This run uses the ASAP7 PDK with modified .lib files. The gates' delay, capacitance and power values were changed, so the results differ from those of the original ASAP7. The other PDK files (.lef, .gds, wire RC) are unchanged.

==> src/rtl/par_mem_pkg.sv <==
// Shared definitions for the two-core memory arbiter: default widths,
// lock-owner codes and the "last served" state encoding.
package par_mem_pkg;

    localparam int DEF_ADDR_W = 9;
    localparam int DEF_DATA_W = 32;

    typedef enum logic [1:0] {
        LOCK_NONE = 2'd0,
        LOCK_C1   = 2'd1,
        LOCK_C2   = 2'd2,
        LOCK_BAD  = 2'd3
    } lock_own_e;

    typedef enum logic [1:0] {
        S_NONE = 2'd0,
        S_C1   = 2'd1,
        S_C2   = 2'd2
    } arb_state_e;

endpackage

==> src/rtl/shared_ram_arbiter_rr_arb2.sv <==
// rr_arb2: two-input round-robin picker; the lock owner overrides fairness
// whenever its own request is eligible. Bit 0 is core1, bit 1 is core2.
module rr_arb2
    import par_mem_pkg::*;
(
    input  logic [1:0] elig,
    input  arb_state_e last,
    input  lock_own_e  prio,
    output logic [1:0] grant
);

    always_comb begin
        grant = 2'b00;
        if (prio == LOCK_C1 && elig[0]) begin
            grant = 2'b01;
        end else if (prio == LOCK_C2 && elig[1]) begin
            grant = 2'b10;
        end else begin
            case (elig)
                2'b01:   grant = 2'b01;
                2'b10:   grant = 2'b10;
                // After an idle cycle or a core2 grant, core1 takes the tie
                2'b11:   grant = (last == S_C1) ? 2'b10 : 2'b01;
                default: grant = 2'b00;
            endcase
        end
    end

endmodule

==> src/rtl/shared_ram_arbiter.sv <==
// shared_ram_arbiter: merges two core request streams onto one single-port RAM.
// Stall-cycle counters are built only when SHARED_RAM_ARB_STATS_EN is defined.
module shared_ram_arbiter
    import par_mem_pkg::*;
#(
    parameter int ADDR_W = DEF_ADDR_W,
    parameter int DATA_W = DEF_DATA_W
) (
    input  logic              clk,
    input  logic              rst,
    input  logic              req1,
    input  logic              req2,
    input  logic              wren1,
    input  logic              wren2,
    input  logic [ADDR_W-1:0] addr1,
    input  logic [ADDR_W-1:0] addr2,
    input  logic [DATA_W-1:0] wrdata1,
    input  logic [DATA_W-1:0] wrdata2,
    input  logic [1:0]        lock_own,
    output logic              stall1,
    output logic              stall2,
    output logic              rvalid1,
    output logic              rvalid2,
    output logic [DATA_W-1:0] rdata1,
    output logic [DATA_W-1:0] rdata2,
    output logic [ADDR_W-1:0] ram_addr,
    output logic [DATA_W-1:0] ram_data,
    output logic              ram_wren,
`ifdef SHARED_RAM_ARB_STATS_EN
    output logic [15:0]       stat_stall1,
    output logic [15:0]       stat_stall2,
`endif
    input  logic [DATA_W-1:0] ram_q
);

    lock_own_e         lock;
    logic [1:0]        elig;
    logic [1:0]        grant;
    arb_state_e        last_q, last_d;
    logic [1:0]        rd_owner_q, rd_owner_d;
    logic [ADDR_W-1:0] ram_addr_q, ram_addr_d;
    logic [DATA_W-1:0] ram_data_q, ram_data_d;

    assign lock = lock_own_e'(lock_own);

    // A write is blocked while the other core (or an invalid code) owns the lock
    always_comb begin
        elig[0] = rst & req1 & ~(wren1 & (lock == LOCK_C2 || lock == LOCK_BAD));
        elig[1] = rst & req2 & ~(wren2 & (lock == LOCK_C1 || lock == LOCK_BAD));
    end

    rr_arb2 u_pick (
        .elig  (elig),
        .last  (last_q),
        .prio  (lock),
        .grant (grant)
    );

    always_comb begin
        ram_addr_d = ram_addr_q;
        ram_data_d = ram_data_q;
        ram_wren   = 1'b0;
        last_d     = S_NONE;
        if (grant[0]) begin
            ram_addr_d = addr1;
            ram_data_d = wrdata1;
            ram_wren   = wren1;
            last_d     = S_C1;
        end else if (grant[1]) begin
            ram_addr_d = addr2;
            ram_data_d = wrdata2;
            ram_wren   = wren2;
            last_d     = S_C2;
        end
        rd_owner_d = grant & ~{wren2, wren1};
    end

    assign ram_addr = ram_addr_d;
    assign ram_data = ram_data_d;
    assign stall1   = rst & req1 & ~grant[0];
    assign stall2   = rst & req2 & ~grant[1];
    assign rvalid1  = rd_owner_q[0];
    assign rvalid2  = rd_owner_q[1];
    assign rdata1   = rd_owner_q[0] ? ram_q : '0;
    assign rdata2   = rd_owner_q[1] ? ram_q : '0;

`ifdef SHARED_RAM_ARB_STATS_EN
    logic [15:0] stat1_q, stat1_d;
    logic [15:0] stat2_q, stat2_d;

    always_comb begin
        stat1_d = stat1_q;
        stat2_d = stat2_q;
        if (stall1 && stat1_q != 16'hFFFF) stat1_d = stat1_q + 16'd1;
        if (stall2 && stat2_q != 16'hFFFF) stat2_d = stat2_q + 16'd1;
    end

    assign stat_stall1 = stat1_q;
    assign stat_stall2 = stat2_q;
`endif

    always_ff @(posedge clk or negedge rst) begin
        if (!rst) begin
            last_q     <= S_C2;
            rd_owner_q <= 2'b00;
            ram_addr_q <= '0;
            ram_data_q <= '0;
`ifdef SHARED_RAM_ARB_STATS_EN
            stat1_q    <= 16'd0;
            stat2_q    <= 16'd0;
`endif
        end else begin
            last_q     <= last_d;
            rd_owner_q <= rd_owner_d;
            ram_addr_q <= ram_addr_d;
            ram_data_q <= ram_data_d;
`ifdef SHARED_RAM_ARB_STATS_EN
            stat1_q    <= stat1_d;
            stat2_q    <= stat2_d;
`endif
        end
    end

endmodule

==> config.mk <==
export PLATFORM = asap7
export DESIGN_NAME = shared_ram_arbiter
export DESIGN_NICKNAME = d
export VERILOG_FILES = /design/src/rtl/par_mem_pkg.sv /design/src/rtl/shared_ram_arbiter_rr_arb2.sv /design/src/rtl/shared_ram_arbiter.sv
export SDC_FILE = /design/constraint.sdc
export NUM_CORES = 1
export LEC_CHECK = 0
export ABC_AREA = 1
export CAP_MARGIN = 0
export CORE_MARGIN = 1.2
export CORE_UTILIZATION = 65
export CORNER = WC
export DETAILED_ROUTE_END_ITERATION = 12
export DONT_BUFFER_PORTS = 1
export PLACE_DENSITY = 0.85
export REMOVE_ABC_BUFFERS = 1
export SLEW_MARGIN = 20
export SYNTH_ARGS = -nofsm -noshare
export SYNTH_HDL_FRONTEND = slang
export SYNTH_SLANG_ARGS = --single-unit
export WC_NLDM_LIB_FILES = /design/modified/asap7sc7p5t_AO_RVT_SS_nldm_211120.lib /design/modified/asap7sc7p5t_INVBUF_RVT_SS_nldm_220122.lib /design/modified/asap7sc7p5t_OA_RVT_SS_nldm_211120.lib /design/modified/asap7sc7p5t_SIMPLE_RVT_SS_nldm_211120.lib /design/modified/asap7sc7p5t_SEQ_RVT_SS_nldm_220123.lib
==> constraint.sdc <==
# times in ps, capacitances in fF
create_clock -name clk -period 1380 [get_ports clk]
set_clock_uncertainty 5 [all_clocks]
set_input_delay 138 -clock clk [delete_from_list [all_inputs] [get_ports clk]]
set_output_delay 138 -clock clk [all_outputs]
set_load 1 [all_outputs]
==> asap7_excerpts/config.mk <==
# Some lines of asap7/config.mk
# A value set with ?= is a default, which the design's own settings replace.
export DONT_USE_CELLS          = *x1p*_ASAP7* *xp*_ASAP7*
export DONT_USE_CELLS          += SDF* ICG*
export IO_PLACER_H             ?= M4
export IO_PLACER_V             ?= M5
export MIN_ROUTING_LAYER       ?= M2
export MIN_CLK_ROUTING_LAYER   ?= M4
export MAX_ROUTING_LAYER       ?= M7
==> asap7_excerpts/tech.lef <==
# Some lines of asap7/lef/asap7_tech_1x_201209.lef
LAYER M1
  TYPE ROUTING ;
  DIRECTION VERTICAL ;
  PITCH 0.036 ;
  WIDTH 0.018 ;
END M1
LAYER M2
  TYPE ROUTING ;
  DIRECTION HORIZONTAL ;
  WIDTH 0.018 ;
  PITCH 0.045 0.036 ;
END M2
LAYER M3
  TYPE ROUTING ;
  DIRECTION VERTICAL ;
  PITCH 0.036 ;
  WIDTH 0.018 ;
END M3
LAYER M4
  TYPE ROUTING ;
  DIRECTION HORIZONTAL ;
  PITCH 0.048 ;
  WIDTH 0.024 ;
END M4
LAYER M5
  TYPE ROUTING ;
  DIRECTION VERTICAL ;
  PITCH 0.048 ;
  WIDTH 0.024 ;
END M5
LAYER M6
  TYPE ROUTING ;
  DIRECTION HORIZONTAL ;
  PITCH 0.064 ;
  WIDTH 0.032 ;
END M6
LAYER M7
  TYPE ROUTING ;
  DIRECTION VERTICAL ;
  PITCH 0.064 ;
  WIDTH 0.032 ;
  TYPE ROUTING ;
  DIRECTION VERTICAL ;
END M7
# Some lines of asap7/lef/asap7sc7p5t_28_R_1x_220121a.lef
SITE asap7sc7p5t
  CLASS CORE ;
  SIZE 0.054 BY 0.270 ;
END asap7sc7p5t
==> asap7_excerpts/setRC.tcl <==
# Some lines of asap7/setRC.tcl
# kohm/um and fF/um, for estimates until the routed wires are extracted.
set_layer_rc -layer M2 -resistance 4.62311E-02 -capacitance 1.84542E-01
set_layer_rc -layer M3 -resistance 3.63251E-02 -capacitance 1.53955E-01
set_layer_rc -layer M4 -resistance 2.03083E-02 -capacitance 1.89434E-01
set_layer_rc -layer M5 -resistance 1.93005E-02 -capacitance 1.71593E-01
set_layer_rc -layer M6 -resistance 1.18619E-02 -capacitance 1.76146E-01
set_layer_rc -layer M7 -resistance 1.25311E-02 -capacitance 1.47030E-01
set_wire_rc -signal -resistance 3.23151E-02 -capacitance 1.73323E-01
set_wire_rc -clock -resistance 5.13971E-02 -capacitance 1.44549E-01
==> asap7_excerpts/modified/cells.lib <==
/* modified .lib: these are not the original PDK's values */
/* An excerpt, not the whole library; the values are the modified ones that the flow read. Cells:
   for some kinds of gate, the type with the most total area after synthesis of the first run. Some
   cells of the worst setup path after synthesis of the first run are included. Some of that path's
   arcs have their delay table, with only the index points near the path's slews and loads. Further
   tables are examples, with their first few index points only. Units and nominal conditions, the
   same in each file, are given once. Other cells, attributes and tables are omitted. */
/* /design/modified/asap7sc7p5t_AO_RVT_SS_nldm_211120.lib (modified) */
library (asap7sc7p5t_AO_RVT_SS_nldm_211120) {
  delay_model : table_lookup;
  capacitive_load_unit (1,ff);
  leakage_power_unit : "1pW";
  time_unit : "1ps";
  voltage_unit : "1V";
  nom_voltage : 0.63;
  lu_table_template (delay_template_7x7_x1) {
    variable_1 : input_net_transition;
    variable_2 : total_output_net_capacitance;
  }
  cell (AOI21x1_ASAP7_75t_R) {
    area : 0.11664;
    leakage_power () {
      value : 1863.03;
    }
    pin (Y) {
      direction : output;
      function : "(!A1 * !B) + (!A2 * !B)";
      timing () {
        related_pin : "A1";
        timing_sense : negative_unate;
        timing_type : combinational;
        cell_rise (delay_template_7x7_x1) {
          index_1 ("5, 10");
          index_2 ("0.36, 0.72, 1.44");
          values ( \
            "14.9352, 17.9833, 23.8524", \
            "16.4094, 19.4798, 25.4338" \
          );
        }
      }
    }
    pin (A1) {
      direction : input;
      capacitance : 1.11181;
    }
    pin (A2) {
      direction : input;
      capacitance : 0.95618;
    }
    pin (B) {
      direction : input;
      capacitance : 1.15166;
    }
  }
}
/* /design/modified/asap7sc7p5t_INVBUF_RVT_SS_nldm_220122.lib (modified) */
library (asap7sc7p5t_INVBUF_RVT_SS_nldm_211120) {
  lu_table_template (delay_template_7x7_x1) {
    variable_1 : input_net_transition;
    variable_2 : total_output_net_capacitance;
  }
  cell (BUFx2_ASAP7_75t_R) {
    area : 0.0729;
    leakage_power () {
      value : 1829.32;
    }
    pin (Y) {
      direction : output;
      function : "A";
      timing () {
        related_pin : "A";
        timing_sense : positive_unate;
        timing_type : combinational;
        cell_rise (delay_template_7x7_x1) {
          index_1 ("40, 80, 160");
          index_2 ("5.76, 11.52, 23.04");
          values ( \
            "95.5976, 130.019, 198.488", \
            "114.962, 149.627, 217.871", \
            "141.685, 176.558, 244.788" \
          );
        }
      }
    }
    pin (A) {
      direction : input;
      capacitance : 0.430525;
    }
  }
  cell (INVx1_ASAP7_75t_R) {
    area : 0.04374;
    leakage_power () {
      value : 784.945;
    }
    pin (Y) {
      direction : output;
      function : "!A";
      timing () {
        related_pin : "A";
        timing_sense : negative_unate;
        timing_type : combinational;
        cell_fall (delay_template_7x7_x1) {
          index_1 ("5, 10, 20");
          index_2 ("0.72, 1.44, 2.88");
          values ( \
            "8.50581, 12.2217, 19.5405", \
            "10.5404, 14.1487, 21.537", \
            "13.9874, 18.1264, 25.4716" \
          );
        }
      }
    }
    pin (A) {
      direction : input;
      capacitance : 0.538252;
    }
  }
}
/* /design/modified/asap7sc7p5t_OA_RVT_SS_nldm_211120.lib (modified) */
library (asap7sc7p5t_OA_RVT_SS_nldm_211120) {
  lu_table_template (delay_template_7x7_x1) {
    variable_1 : input_net_transition;
    variable_2 : total_output_net_capacitance;
  }
  cell (OAI21x1_ASAP7_75t_R) {
    area : 0.11664;
    leakage_power () {
      value : 1565.55;
    }
    pin (Y) {
      direction : output;
      function : "(!A1 * !A2) + (!B)";
      timing () {
        related_pin : "A1";
        timing_sense : negative_unate;
        timing_type : combinational;
        cell_rise (delay_template_7x7_x1) {
          index_1 ("20, 40, 80");
          index_2 ("1.44, 2.88, 5.76");
          values ( \
            "31.4783, 43.5579, 67.3477", \
            "39.5584, 51.5078, 75.4745", \
            "50.7339, 66.8738, 92.8174" \
          );
        }
      }
    }
    pin (A1) {
      direction : input;
      capacitance : 1.07965;
    }
    pin (A2) {
      direction : input;
      capacitance : 0.918085;
    }
    pin (B) {
      direction : input;
      capacitance : 1.22594;
    }
  }
}
/* /design/modified/asap7sc7p5t_SIMPLE_RVT_SS_nldm_211120.lib (modified) */
library (asap7sc7p5t_SIMPLE_RVT_SS_nldm_211120) {
  lu_table_template (delay_template_7x7_x1) {
    variable_1 : input_net_transition;
    variable_2 : total_output_net_capacitance;
  }
  power_lut_template (power_template_7x7_x1) {
    variable_1 : input_transition_time;
    variable_2 : total_output_net_capacitance;
  }
  cell (AND2x4_ASAP7_75t_R) {
    area : 0.1458;
    leakage_power () {
      value : 2619.81;
    }
    pin (Y) {
      direction : output;
      function : "(A * B)";
      timing () {
        related_pin : "A";
        timing_sense : positive_unate;
        timing_type : combinational;
        cell_rise (delay_template_7x7_x1) {
          index_1 ("5, 10, 20");
          index_2 ("2.88, 5.76, 11.52");
          values ( \
            "41.9096, 50.5249, 65.757", \
            "44.0753, 52.6676, 67.9185", \
            "48.0489, 56.636, 71.895" \
          );
        }
      }
    }
    pin (A) {
      direction : input;
      capacitance : 0.848004;
    }
    pin (B) {
      direction : input;
      capacitance : 0.814237;
    }
  }
  cell (NAND2x1_ASAP7_75t_R) {
    area : 0.08748;
    leakage_power () {
      value : 662.935;
    }
    pin (Y) {
      direction : output;
      function : "(!A) + (!B)";
      timing () {
        related_pin : "B";
        timing_sense : negative_unate;
        timing_type : combinational;
        cell_fall (delay_template_7x7_x1) {
          index_1 ("40, 80, 160");
          index_2 ("1.44, 2.88");
          values ( \
            "27.8723, 37.6279", \
            "36.2467, 49.7366", \
            "46.7791, 65.3059" \
          );
        }
      }
      internal_power () {
        related_pin : "B";
        rise_power (power_template_7x7_x1) {
          index_1 ("5, 10");
          index_2 ("0.72, 1.44, 2.88");
          values ( \
            "0.281798, 0.290612, 0.297024", \
            "0.270224, 0.281261, 0.288905" \
          );
        }
      }
    }
    pin (A) {
      direction : input;
      capacitance : 0.91565;
    }
    pin (B) {
      direction : input;
      capacitance : 0.9152;
    }
  }
  cell (NAND2x2_ASAP7_75t_R) {
    area : 0.1458;
    pin (Y) {
      direction : output;
      function : "(!A) + (!B)";
      timing () {
        related_pin : "B";
        timing_sense : negative_unate;
        timing_type : combinational;
        cell_fall (delay_template_7x7_x1) {
          index_1 ("40, 80");
          index_2 ("1.44, 2.88");
          values ( \
            "21.8834, 28.1198", \
            "28.0287, 36.6514" \
          );
        }
      }
    }
    pin (A) {
      direction : input;
      capacitance : 1.77331;
    }
    pin (B) {
      direction : input;
      capacitance : 1.89184;
    }
  }
  cell (NOR2x1_ASAP7_75t_R) {
    area : 0.08748;
    leakage_power () {
      value : 1339;
    }
    pin (Y) {
      direction : output;
      function : "(!A * !B)";
      timing () {
        related_pin : "B";
        timing_sense : negative_unate;
        timing_type : combinational;
        cell_rise (delay_template_7x7_x1) {
          index_1 ("20, 40, 80");
          index_2 ("1.44, 2.88");
          values ( \
            "21.4596, 30.9273", \
            "27.1305, 37.3299", \
            "34.1305, 47.9366" \
          );
        }
      }
      internal_power () {
        related_pin : "B";
        rise_power (power_template_7x7_x1) {
          index_1 ("5, 10");
          index_2 ("0.72, 1.44, 2.88");
          values ( \
            "0.209504, 0.212553, 0.214227", \
            "0.203887, 0.207544, 0.210604" \
          );
        }
      }
    }
    pin (A) {
      direction : input;
      capacitance : 1.10944;
    }
    pin (B) {
      direction : input;
      capacitance : 1.12767;
    }
  }
  cell (NOR3x1_ASAP7_75t_R) {
    area : 0.16038;
    pin (Y) {
      direction : output;
      function : "(!A * !B * !C)";
      timing () {
        related_pin : "A";
        timing_sense : negative_unate;
        timing_type : combinational;
        cell_fall (delay_template_7x7_x1) {
          index_1 ("160, 320");
          index_2 ("0.72, 1.44");
          values ( \
            "43.2367, 52.5227", \
            "61.622, 74.3258" \
          );
        }
      }
    }
    pin (A) {
      direction : input;
      capacitance : 1.45925;
    }
    pin (B) {
      direction : input;
      capacitance : 1.41452;
    }
    pin (C) {
      direction : input;
      capacitance : 1.36128;
    }
  }
  cell (TIEHIx1_ASAP7_75t_R) {
    area : 0.04374;
    leakage_power () {
      value : 0.744823;
    }
    pin (H) {
      direction : output;
      function : "1";
    }
  }
}
/* /design/modified/asap7sc7p5t_SEQ_RVT_SS_nldm_220123.lib (modified) */
library (asap7sc7p5t_SEQ_RVT_SS_nldm_220123) {
  lu_table_template (delay_template_7x7) {
    variable_1 : input_net_transition;
    variable_2 : total_output_net_capacitance;
  }
  power_lut_template (passive_power_template_7x1) {
    variable_1 : input_transition_time;
  }
  cell (DFFASRHQNx1_ASAP7_75t_R) {
    area : 0.37908;
    leakage_power () {
      value : 4284.7;
    }
    pin (QN) {
      direction : output;
      function : "IQN";
      timing () {
        related_pin : "CLK";
        timing_sense : non_unate;
        timing_type : rising_edge;
        cell_rise (delay_template_7x7) {
          index_1 ("5, 10");
          index_2 ("0.72, 1.44");
          values ( \
            "98.7885, 109.44", \
            "101.202, 111.872" \
          );
        }
      }
    }
    pin (CLK) {
      direction : input;
      capacitance : 0.4904;
      internal_power () {
        when : "(!D * !RESETN * !SETN * !QN)";
        rise_power (passive_power_template_7x1) {
          index_1 ("5, 10");
          values ( \
            "0.271703, 0.269691" \
          );
        }
      }
    }
    pin (D) {
      direction : input;
      capacitance : 0.596426;
    }
    pin (RESETN) {
      direction : input;
      capacitance : 0.795548;
    }
    pin (SETN) {
      direction : input;
      capacitance : 1.15984;
    }
    ff (IQN,IQNN) {
      clear : "!SETN";
      clocked_on : "CLK";
      next_state : "!D";
      preset : "!RESETN";
    }
  }
}
(results with the modified .lib)
# Word level (Yosys, flattened, before mapping)
# Index checks and enable logic that the tools add are counted.
[totals] ff_bits=45 latchBits=0 ram_bits=0 mem_bits_ro=0 elab_cells=43 n_memories=0
[classes] n_addsub=0 n_mul=0 div=0 n_lt_le_gt_ge=0 eq_ne=7 shifts=0 mux=14 bitwise_logic=14 reduce_logical=4
[ops] operator="32-bit 2-to-1 mux" n=4
[ops] operator="9-bit 2-to-1 mux" n=2
[ops] operator="2-bit 2-to-1 mux" n=5
[ops] operator="1-bit bitwise AND" n=8
[ops] operator="2-bit equality test, second input constant" n=4
[ops] operator="2-bit by 1-bit equality test with 1-bit output, second input constant" n=3
[ops] operator="2-bit case mux with 3 select lines" n=1
[ops] operator="1-bit NOT" n=4
[ops] operator="2-bit bitwise AND" n=1
[ops] operator="1-bit logical AND" n=2
[ops] operator="1-bit logical OR" n=2
[ops] operator="1-bit 2-to-1 mux" n=2
[ops] operator="2-bit NOT" n=1

# Depth between registers and ports, before layout
# Gate-level depths: netlist of the first run.
[depth] ltp_word=11 depth_mapped=10 ltp_nobuf=7

# Cells and area by module
# Synthesis of the first run repeated with hierarchy kept, for this count alone.
[hier_totals] hier_cells=406 area_unflattened_um2=48.566
[modules_own_cells] mod="shared_ram_arbiter" n_inst=1 cells_per_inst=391 area_each_um2=47.137 seq_area_each_um2=17.059
[modules_own_cells] mod="rr_arb2" n_inst=1 cells_per_inst=15 area_each_um2=1.429 seq_area_each_um2=0.000

# Least setup slack after synthesis of the first run
# OpenSTA, ideal clock, no wires.
[synth_timing] path_type="input port to output port" start="in rst" end="out ram_addr[1]" t_arrival_ps=548.9 path_slack_ps=688.1 stages=8 path_cell_list="INVx1 -> NOR2x1 -> NAND2x1 -> OAI21x1 -> BUFx2 -> NOR3x1 -> NOR2x1 -> NAND2x2"
[synth_via] elab_chain_cells=8
[synth_rtl] item="start: declaration" line="shared_ram_arbiter.sv:10" rtl="input logic rst,"
[synth_rtl] item="1-bit bitwise AND, on equally long branches (2 in a row)" line="shared_ram_arbiter.sv:48, shared_ram_arbiter.sv:49"
[synth_rtl] item="2-bit equality test or 2-bit by 1-bit equality test with 1-bit output (tied branches)" line="shared_ram_arbiter_rr_arb2.sv:19" rtl="case (elig)"
[synth_rtl] item="2-bit case mux with 3 select lines" line="shared_ram_arbiter_rr_arb2.sv:19"
[synth_rtl] item="2-bit 2-to-1 mux" line="shared_ram_arbiter_rr_arb2.sv:16" rtl="end else if (prio == LOCK_C2 && elig[1]) begin"
[synth_rtl] item="2-bit 2-to-1 mux (*)" line="shared_ram_arbiter_rr_arb2.sv:14" rtl="if (prio == LOCK_C1 && elig[0]) begin"
[synth_rtl] item="9-bit 2-to-1 mux" line="shared_ram_arbiter.sv:69" rtl="end else if (grant[1]) begin"
[synth_rtl] item="9-bit 2-to-1 mux (*)" line="shared_ram_arbiter.sv:64" rtl="if (grant[0]) begin"
[synth_rtl] item="end: declaration" line="shared_ram_arbiter.sv:26" rtl="output logic [ADDR_W-1:0] ram_addr,"
# Mark *: on every way between the ends. The rest lies on a longest branch, timed or not.

# Worst setup path after layout of the first run
[layout_timing] start="reg last_q[1]" end="out ram_data[22]"
[layout_via] elab_chain_cells=7
[layout_rtl] item="start: declaration" line="shared_ram_arbiter.sv:39" rtl="arb_state_e last_q, last_d;"
[layout_rtl] item="start signal: assignment" line="shared_ram_arbiter.sv:113" rtl="last_q <= last_d;"
[layout_rtl] item="2-bit by 1-bit equality test with 1-bit output (*)" line="shared_ram_arbiter_rr_arb2.sv:23" rtl="2'b11: grant = (last == S_C1) ? 2'b10 : 2'b01;"
[layout_rtl] item="2-bit 2-to-1 mux (*)" line="shared_ram_arbiter_rr_arb2.sv:23"
[layout_rtl] item="2-bit case mux with 3 select lines (*)" line="shared_ram_arbiter_rr_arb2.sv:19"
[layout_rtl] item="2-bit 2-to-1 mux (*)" line="shared_ram_arbiter_rr_arb2.sv:16"
[layout_rtl] item="2-bit 2-to-1 mux (*)" line="shared_ram_arbiter_rr_arb2.sv:14"
[layout_rtl] item="32-bit 2-to-1 mux" line="shared_ram_arbiter.sv:69"
[layout_rtl] item="32-bit 2-to-1 mux (*)" line="shared_ram_arbiter.sv:64"
[layout_rtl] item="end: declaration" line="shared_ram_arbiter.sv:27" rtl="output logic [DATA_W-1:0] ram_data,"
# Marks and branches as above.

# Use of the excerpt's cells after synthesis of the first run
[synth_cell_usage] lib_cell="DFFASRHQNx1" n=45 area_um2=17.059
[synth_cell_usage] lib_cell="NOR2x1" n=114 area_um2=9.973
[synth_cell_usage] lib_cell="NAND2x1" n=76 area_um2=6.648
[synth_cell_usage] lib_cell="NOR3x1" n=41 area_um2=6.576
[synth_cell_usage] lib_cell="AOI21x1" n=44 area_um2=5.132
[synth_cell_usage] lib_cell="INVx1" n=85 area_um2=3.718
[synth_cell_usage] lib_cell="NAND2x2" n=15 area_um2=2.187
[synth_cell_usage] lib_cell="BUFx2" n=27 area_um2=1.968
[synth_cell_usage] lib_cell="OAI21x1" n=2 area_um2=0.233
[synth_cell_usage] lib_cell="AND2x4" n=1 area_um2=0.146
[synth_cell_usage] lib_cell="TIEHIx1" n=1 area_um2=0.044
[synth_cell_usage] lib_cell="types not in the excerpt (5)" n=54 area_um2=5.570
[synth_cell_usage] lib_cell="total" n=505 area_um2=59.253

# Cell delays on the worst setup path before layout of the first run
# OpenSTA, ideal clock, no wires.
[synth_path_start] path_type="input port to output port" port_arrival_ps=138.0
[synth_path_arcs] lib_cell="INVx1" pins="A to Y" edge_in_out="rise to fall" in_slew_ps=0.0 load_fF=1.11 arc_delay_ps=8.5
[synth_path_arcs] lib_cell="NOR2x1" pins="A to Y" edge_in_out="fall to rise" in_slew_ps=13.7 load_fF=3.19 arc_delay_ps=32.9
[synth_path_arcs] lib_cell="NAND2x1" pins="B to Y" edge_in_out="rise to fall" in_slew_ps=52.2 load_fF=2.22 arc_delay_ps=36.3
[synth_path_arcs] lib_cell="OAI21x1" pins="A1 to Y" edge_in_out="fall to rise" in_slew_ps=42.1 load_fF=3.25 arc_delay_ps=55.4
[synth_path_arcs] lib_cell="BUFx2" pins="A to Y" edge_in_out="rise to rise" in_slew_ps=79.7 load_fF=14.59 arc_delay_ps=167.7
[synth_path_arcs] lib_cell="NOR3x1" pins="A to Y" edge_in_out="rise to fall" in_slew_ps=201.3 load_fF=1.13 arc_delay_ps=53.7
[synth_path_arcs] lib_cell="NOR2x1" pins="B to Y" edge_in_out="fall to rise" in_slew_ps=54.0 load_fF=1.89 arc_delay_ps=33.2
[synth_path_arcs] lib_cell="NAND2x2" pins="B to Y" edge_in_out="rise to fall" in_slew_ps=43.8 load_fF=1.59 arc_delay_ps=23.1
[synth_path_end] t_arrival_ps=548.9 t_required_ps=1237.0 path_slack_ps=688.1

(results with the modified .lib)
==> results of run 1 <==
==> sequential cells by signal, summed over array words and instances, names as in the netlist <==
register and flops:
ram_data_q 32, ram_addr_q 9, last_q 2, rd_owner_q 2
==> synth_stat cells <==
library cell and instances:
AND2x4 1, AO21x1 41, AOI21x1 44, BUFx12f 4, BUFx2 27, BUFx3 5
BUFx6f 3, DFFASRHQNx1 45, INVx1 85, INVx2 1, NAND2x1 76, NAND2x2 15
NOR2x1 114, NOR3x1 41, OAI21x1 2, TIEHIx1 1
==> layer usage <==
metal  part of all wire [%]  GRT usage [%]  vias up
M2                       28           23.9     2428
M4                       16           6.21      115
M6                        0              0        0
M1                        -              -     1725
M7                        0              0        -
M5                      7.5           5.05        0
M3                       48           27.1      447
==> cells by family (layout without fill, tap and decap cells) <==
logic type / count (synthesis) / count (layout) / synth area share, %
other cells: 1 / 45 / 0.0738
compound gates: 87 / 87 / 15.1
flops: 45 / 45 / 28.8
simple gates: 247 / 247 / 43.1
buf+inv: 125 / 209 / 12.9
==> power breakdown <==
part	leakage (nW)	switching [W]	internal, W
Sequential	111	0.00000186	0.0000402
Combinational	540	0.0000262	0.0000283
Clock	12.3	0.0000107	0.0000120
==> cell type report <==
class,instances,area [µm²]
multi-input cells,334,34.5
flip-flops and latches,45,17.1
fillers,371,16.9
repair buffers,115,10.2
inverters,86,3.81
well taps,68,1.98
tie cells,45,1.97
clock buffers,7,0.685
clock inverters,1,0.0875
==> through the flow <==
stage	hold slack (ps)	cells	total power (W)
2_1_floorplan	76.9	510	0.0000807
3_3_place_gp	85.0	589	0.0000824
3_5_place_dp	84.6	593	0.0000840
4_1_cts	0.663	694	0.000118
5_1_grt	4.53	701	0.000123
6_report	10.4	701	0.000120
==> worst max-delay path, stage by stage, from the launching register on <==
cell and delay (ps):
DFFASRHQNx1 161, INVx1 31, NOR2x1 24, NOR2x1 24, AOI21x1 32, AOI21x1 64
BUFx3 118, BUFx6f 94, BUFx6f 87, NAND2x1 27, BUFx2 67, NAND2x1 36
==> final timing paths <==
path | start | to | slack, ps | cells past startpoint
worst max register to register | last_q[1] | ram_data_q[3] | 512 | 12
worst min-delay path | lock_own[0] | last_q[0] | 10 | 4
worst max-delay path | last_q[1] | ram_data[22] | 299 | 11
worst min register to register | last_q[1] | last_q[0] | 186 | 5
max in group asynchronous | rst | last_q[1] | 1183 | 2
min in group asynchronous | rst | ram_addr_q[0] | 33 | 2
==> run_results.csv, run 1 <==
group,metric,value,unit
run_status,outcome,"completed",
die,die_h,11.9,µm
synth,ys_seq_elements,45,
setup_path,worstPathMaxFanout,9,
sta,rsz0062_at_grt,"no",
die,dieWidth,11.9,µm
route,ant_nets,0,
synth,synth_area,59.3,µm²
synth,synth_cell_types,16,
sta,hold_violations,0,
synth,ys_top_cells_by_area,"DFFASRHQNx1, NOR2x1, NAND2x1, NOR3x1, AOI21x1",
sta,setup_tns,0,ps
route,dr.pass1.iters,3,
clocking,clock-root-buffer,"BUFx2",
route,dr_wl_m4,255,µm
sta,setup_viol,0,
sta,timing.final.crit_period,1081,ps
clocking,cts_sinks,45,
route,wl_per_cell,2.21,µm
sta,layout_worst_path_cycle_share,78.3,%
sta,fmax,0.925,GHz
power_and_ir_drop,p_leak,663,nW
grt,grtUsageTotal,12.8,%
layout,postLayoutCoreUtil,80.6,%
route,wl_m2,439,µm
layout,final_common_cell,"NOR2x1",
route,vias,4715,
die,die_area,143,µm²
die,ios,232,
clocking,clk_latency,168,ps
sta,tightest_slew,245,ps
clocking,cts_setup_buffers,0,
synth,synth_top_cell_area_share,28.8,%
layout,antenna_cells,0,
setup_path,startpoint_type,"register",
clocking,cts_max_level,2,
grt,grt_max_degree,46,
synth,avgSynthCellArea,0.117,µm²
job,max-cap-violations,0,
synth,yosysSeqAreaShare,28.8,%
grt,overflow,0,
setup_path,path_class,"reg -> out",
setup_path,end_kind,"output port",
die,coreArea,87.2,µm²
min_path,hold_path_class,"in -> reg",
route,route.detailed.drc,0,
layout,final_cell_mix,"NOR2x1, BUFx2, INVx1",
clocking,cts.clk_slew.worst_paths,127,ps
die,start_util,67.9,%
route,post_drt_via_cell_ratio,6.73,
route,dr_wl_m3,739,µm
placed_design,postPlaceCellArea,61.4,µm²
clocking,cts_tree,"built",
synth,syn-instance-count,505,
route,drtIter0Drc,97,
sta,slew_violations,0,
clocking,cts.path.max_buffers,2,
sta,slew_headroom,23.4,%
layout,finalNetCount,754,
placed_design,pre_cts_ws,445,ps
die,rows,34,
sta,fin_ws,299,ps
grt,grt_pass1_vias,4709,
setup_path,critPathArrivalTime,938,ps
clocking,ctsHoldBuffers,93,
synth,ys_warn_count,1,
clocking,cts_made_buffers,5,
layout,design_area,70.3,µm²
grt,grt_first_pass_wirelength,2330,µm
power_and_ir_drop,powerDensity,1710,nW/µm²
placed_design,gp_congestion,0.558,
synth,synth_top_area_cell,"DFFASRHQNx1",
setup_path,critPathRequiredTime,1237,ps
route,drt-total-wl,1550,µm
layout,areaGrowthSynthToFinish,18.7,%
placed_design,portBuffers,0,
placed_design,place_hpwl,1070,µm
layout,final_layout_size_suffix_gt1_share,22.1,%
power_and_ir_drop,irDropWorstVdd,602,µV
(Power assumes the default switching activity.)
==> inputs of run 2 (changes only) <==
--- a/config.mk
+++ b/config.mk
@@ -8,11 +8,11 @@
 export ABC_AREA = 1
 export CAP_MARGIN = 0
 export CORE_MARGIN = 1.2
-export CORE_UTILIZATION = 65
+export CORE_UTILIZATION = 58
 export CORNER = WC
 export DETAILED_ROUTE_END_ITERATION = 12
 export DONT_BUFFER_PORTS = 1
-export PLACE_DENSITY = 0.85
+export PLACE_DENSITY = 0.8
 export REMOVE_ABC_BUFFERS = 1
 export SLEW_MARGIN = 20
 export SYNTH_ARGS = -nofsm -noshare
==> constraint.sdc (replaced) <==
# times in ps, capacitances in fF
create_clock -name clk -period 931 [get_ports clk]
set_clock_uncertainty 5 [all_clocks]
set_input_delay 93.1 -clock clk [delete_from_list [all_inputs] [get_ports clk]]
set_output_delay 93.1 -clock clk [all_outputs]
set_load 1 [all_outputs]
(results with the modified .lib)
==> run_results.csv, run 2 (synthesis gave the netlist of run 1 again) <==
group,metric,value,unit
setup_path,critPathArrivalTime,805,ps
layout,largest_reg_flops,32,
clocking,cts_tree,"built",
clocking,clk_latency,164,ps
setup_path,startpoint_type,"register",
sta,fmax,1.11,GHz
route,dr_wl_m3,881,µm
layout,fill_cells,374,
grt,grtUsageTotal,11.9,%
grt,overflow,0,
setup_path,ff2ff_setup_slack,189,ps
layout,postLayoutCoreUtil,77.4,%
sta,layout_worst_path_cycle_share,97.0,%
clocking,clock-root-buffer,"BUFx2",
route,wl_m2,462,µm
layout,antenna_cells,0,
die,dieWidth,12.5,µm
power_and_ir_drop,irDropWorstVdd,1280,µV
route,route.detailed.drc,0,
layout,largest-register,"ram_data_q",
layout,design_area,75.6,µm²
run_status,outcome,"completed",
layout,reg.largest.list,"ram_data_q x32, ram_addr_q x9",
power_and_ir_drop,p_leak,722,nW
power_and_ir_drop,internal_power,0.000127,W
grt,grt_max_degree,45,
sta,slew_violations,0,
die,die_h,12.5,µm
setup_path,crit_end,"ram_data[15]",
placed_design,portBuffers,0,
setup_path,r2r-start,"last_q[1]",
placed_design,gp_congestion,0.562,
clocking,cts.clk_slew.worst_paths,131,ps
grt,grt_first_pass_wirelength,2360,µm
route,ant_nets,0,
route,vias,5222,
sta,slew_headroom,25.1,%
power_and_ir_drop,p_clk_share,20.1,%
die,ios,232,
power_and_ir_drop,p_seq_share,33.2,%
setup_path,reg2regPathDepth,10,
setup_path,worstPathMaxFanout,18,
die,die_area,156,µm²
placed_design,postPlaceCellArea,61.1,µm²
die,rows,36,
layout,final_layout_size_suffix_gt1_share,30.3,%
die,coreArea,97.6,µm²
power_and_ir_drop,switching_share,32.3,%
setup_path,path_class,"reg -> out",
setup_path,rr_endpoint,"ram_addr_q[8]",
layout,final_cell_mix,"BUFx2, NOR2x1, INVx1",
clocking,cts_max_level,2,
route,post_drt_via_cell_ratio,6.70,
clocking,cts.path.max_buffers,2,
route,dr_wl_m4,352,µm
die,start_util,60.7,%
sta,timing.final.crit_period,903,ps
grt,grt_pass1_vias,4816,
setup_path,cpPeakStageDelay,162,ps
sta,tightest_slew,240,ps
clocking,cts_made_buffers,5,
power_and_ir_drop,p_sw,0.0000608,W
route,dr.pass1.iters,4,
route,drt-total-wl,1790,µm
setup_path,critPathRequiredTime,833,ps
power_and_ir_drop,powerDensity,2490,nW/µm²
setup_path,cp_slowest_cell,"DFFASRHQNx1",
route,drtIter0Drc,97,
setup_path,startpoint,"last_q[1]",
clocking,cts_sinks,45,
power_and_ir_drop,power_frac_comb,46.7,%
layout,finalNetCount,828,
setup_path,crit_chain,"INVx1, NOR2x1, NOR2x1, AOI21x1, AOI21x1, BUFx3, NAND2x1, BUFx2, NAND2x1",
sta,hold_violations,0,
layout,final_common_cell,"BUFx2",
layout,areaGrowthSynthToFinish,27.6,%
min_path,holdCritStartpoint,"wrdata2[13]",
sta,setup_viol,0,
placed_design,place_hpwl,1080,µm
route,wl_per_cell,2.30,µm
setup_path,end_kind,"output port",
job,max-cap-violations,0,
min_path,hold_path_class,"in -> reg",
==> run 2: changes by cell type in the layout (fill, tap and decap cells not counted), sizes merged <==
cell | before | now
INV | 87 | 86
BUF | 122 | 196
CKINVDC | 0 | 1
==> run 2: power groups by stage <==
stage          sequential [W]  clock (W)  combinational, W
2_1_floorplan       0.0000637          0         0.0000558
3_3_place_gp        0.0000628          0         0.0000594
3_5_place_dp        0.0000630          0         0.0000604
4_1_cts             0.0000620  0.0000374         0.0000794
5_1_grt             0.0000627  0.0000387         0.0000908
6_report            0.0000624  0.0000379         0.0000879
==> run 2: area by class of cell <==
| cell class | instances | area (µm²) | share of cell area [%] |
|---|---|---|---|
| well taps | 72 | 2.10 | 2.78 |
| multi-input cells | 334 | 34.5 | 45.6 |
| repair buffers | 189 | 15.1 | 20.0 |
| flip-flops and latches | 45 | 17.1 | 22.6 |
| clock buffers | 7 | 0.773 | 1.02 |
| clock inverters | 1 | 0.321 | 0.424 |
| tie cells | 45 | 1.97 | 2.60 |
| inverters | 86 | 3.81 | 5.03 |
==> run 2: worst min path at each step <==
stage	endpoint	slack [ps]	depth (start not counted)
after floorplan	last_q[1]	32	0
after global placement	last_q[1]	47	0
after detailed placement	last_q[1]	45	0
after CTS	rd_owner_q[0]	-89	2
after global routing	ram_data_q[13]	-0.5	5
final	ram_data_q[13]	2	5
==> run 2: worst max-delay path, delay by kind of cell (launching register included) <==
family,cells,cell delay (ps)
AO/OA/AOI/OAI,2,74
flip-flops,1,162
buffers and inverters,3,268
AND/OR/NAND/NOR,4,124
==> run 2: through the flow <==
step           setup TNS (ps)  std cells  setup slack [ps]  power (W)  hold slack [ps]
2_1_floorplan          -58900        510              -731   0.000119             32.0
3_3_place_gp                0        594               227   0.000122             46.7
3_5_place_dp                0        596               218   0.000123             45.4
4_1_cts                     0        728              36.3   0.000179            -89.5
5_1_grt                 -2.03        779             -1.25   0.000192           -0.490
6_report                    0        779              28.1   0.000188             1.90
==> run 2: what timing repair did <==
action	in CTS	in global routing
hold endpoints to repair	88	42
setup endpoints to repair	0	0
hold buffers	124	49
setup buffers	0	0
==> run 2: per-layer routing <==
metal | GRT usage (%) | vias up
M5 | 3.31 | 2
M7 | 0 | -
M6 | 0 | 0
M1 | - | 1873
M4 | 6.95 | 100
M2 | 20.8 | 2649
M3 | 26.6 | 598
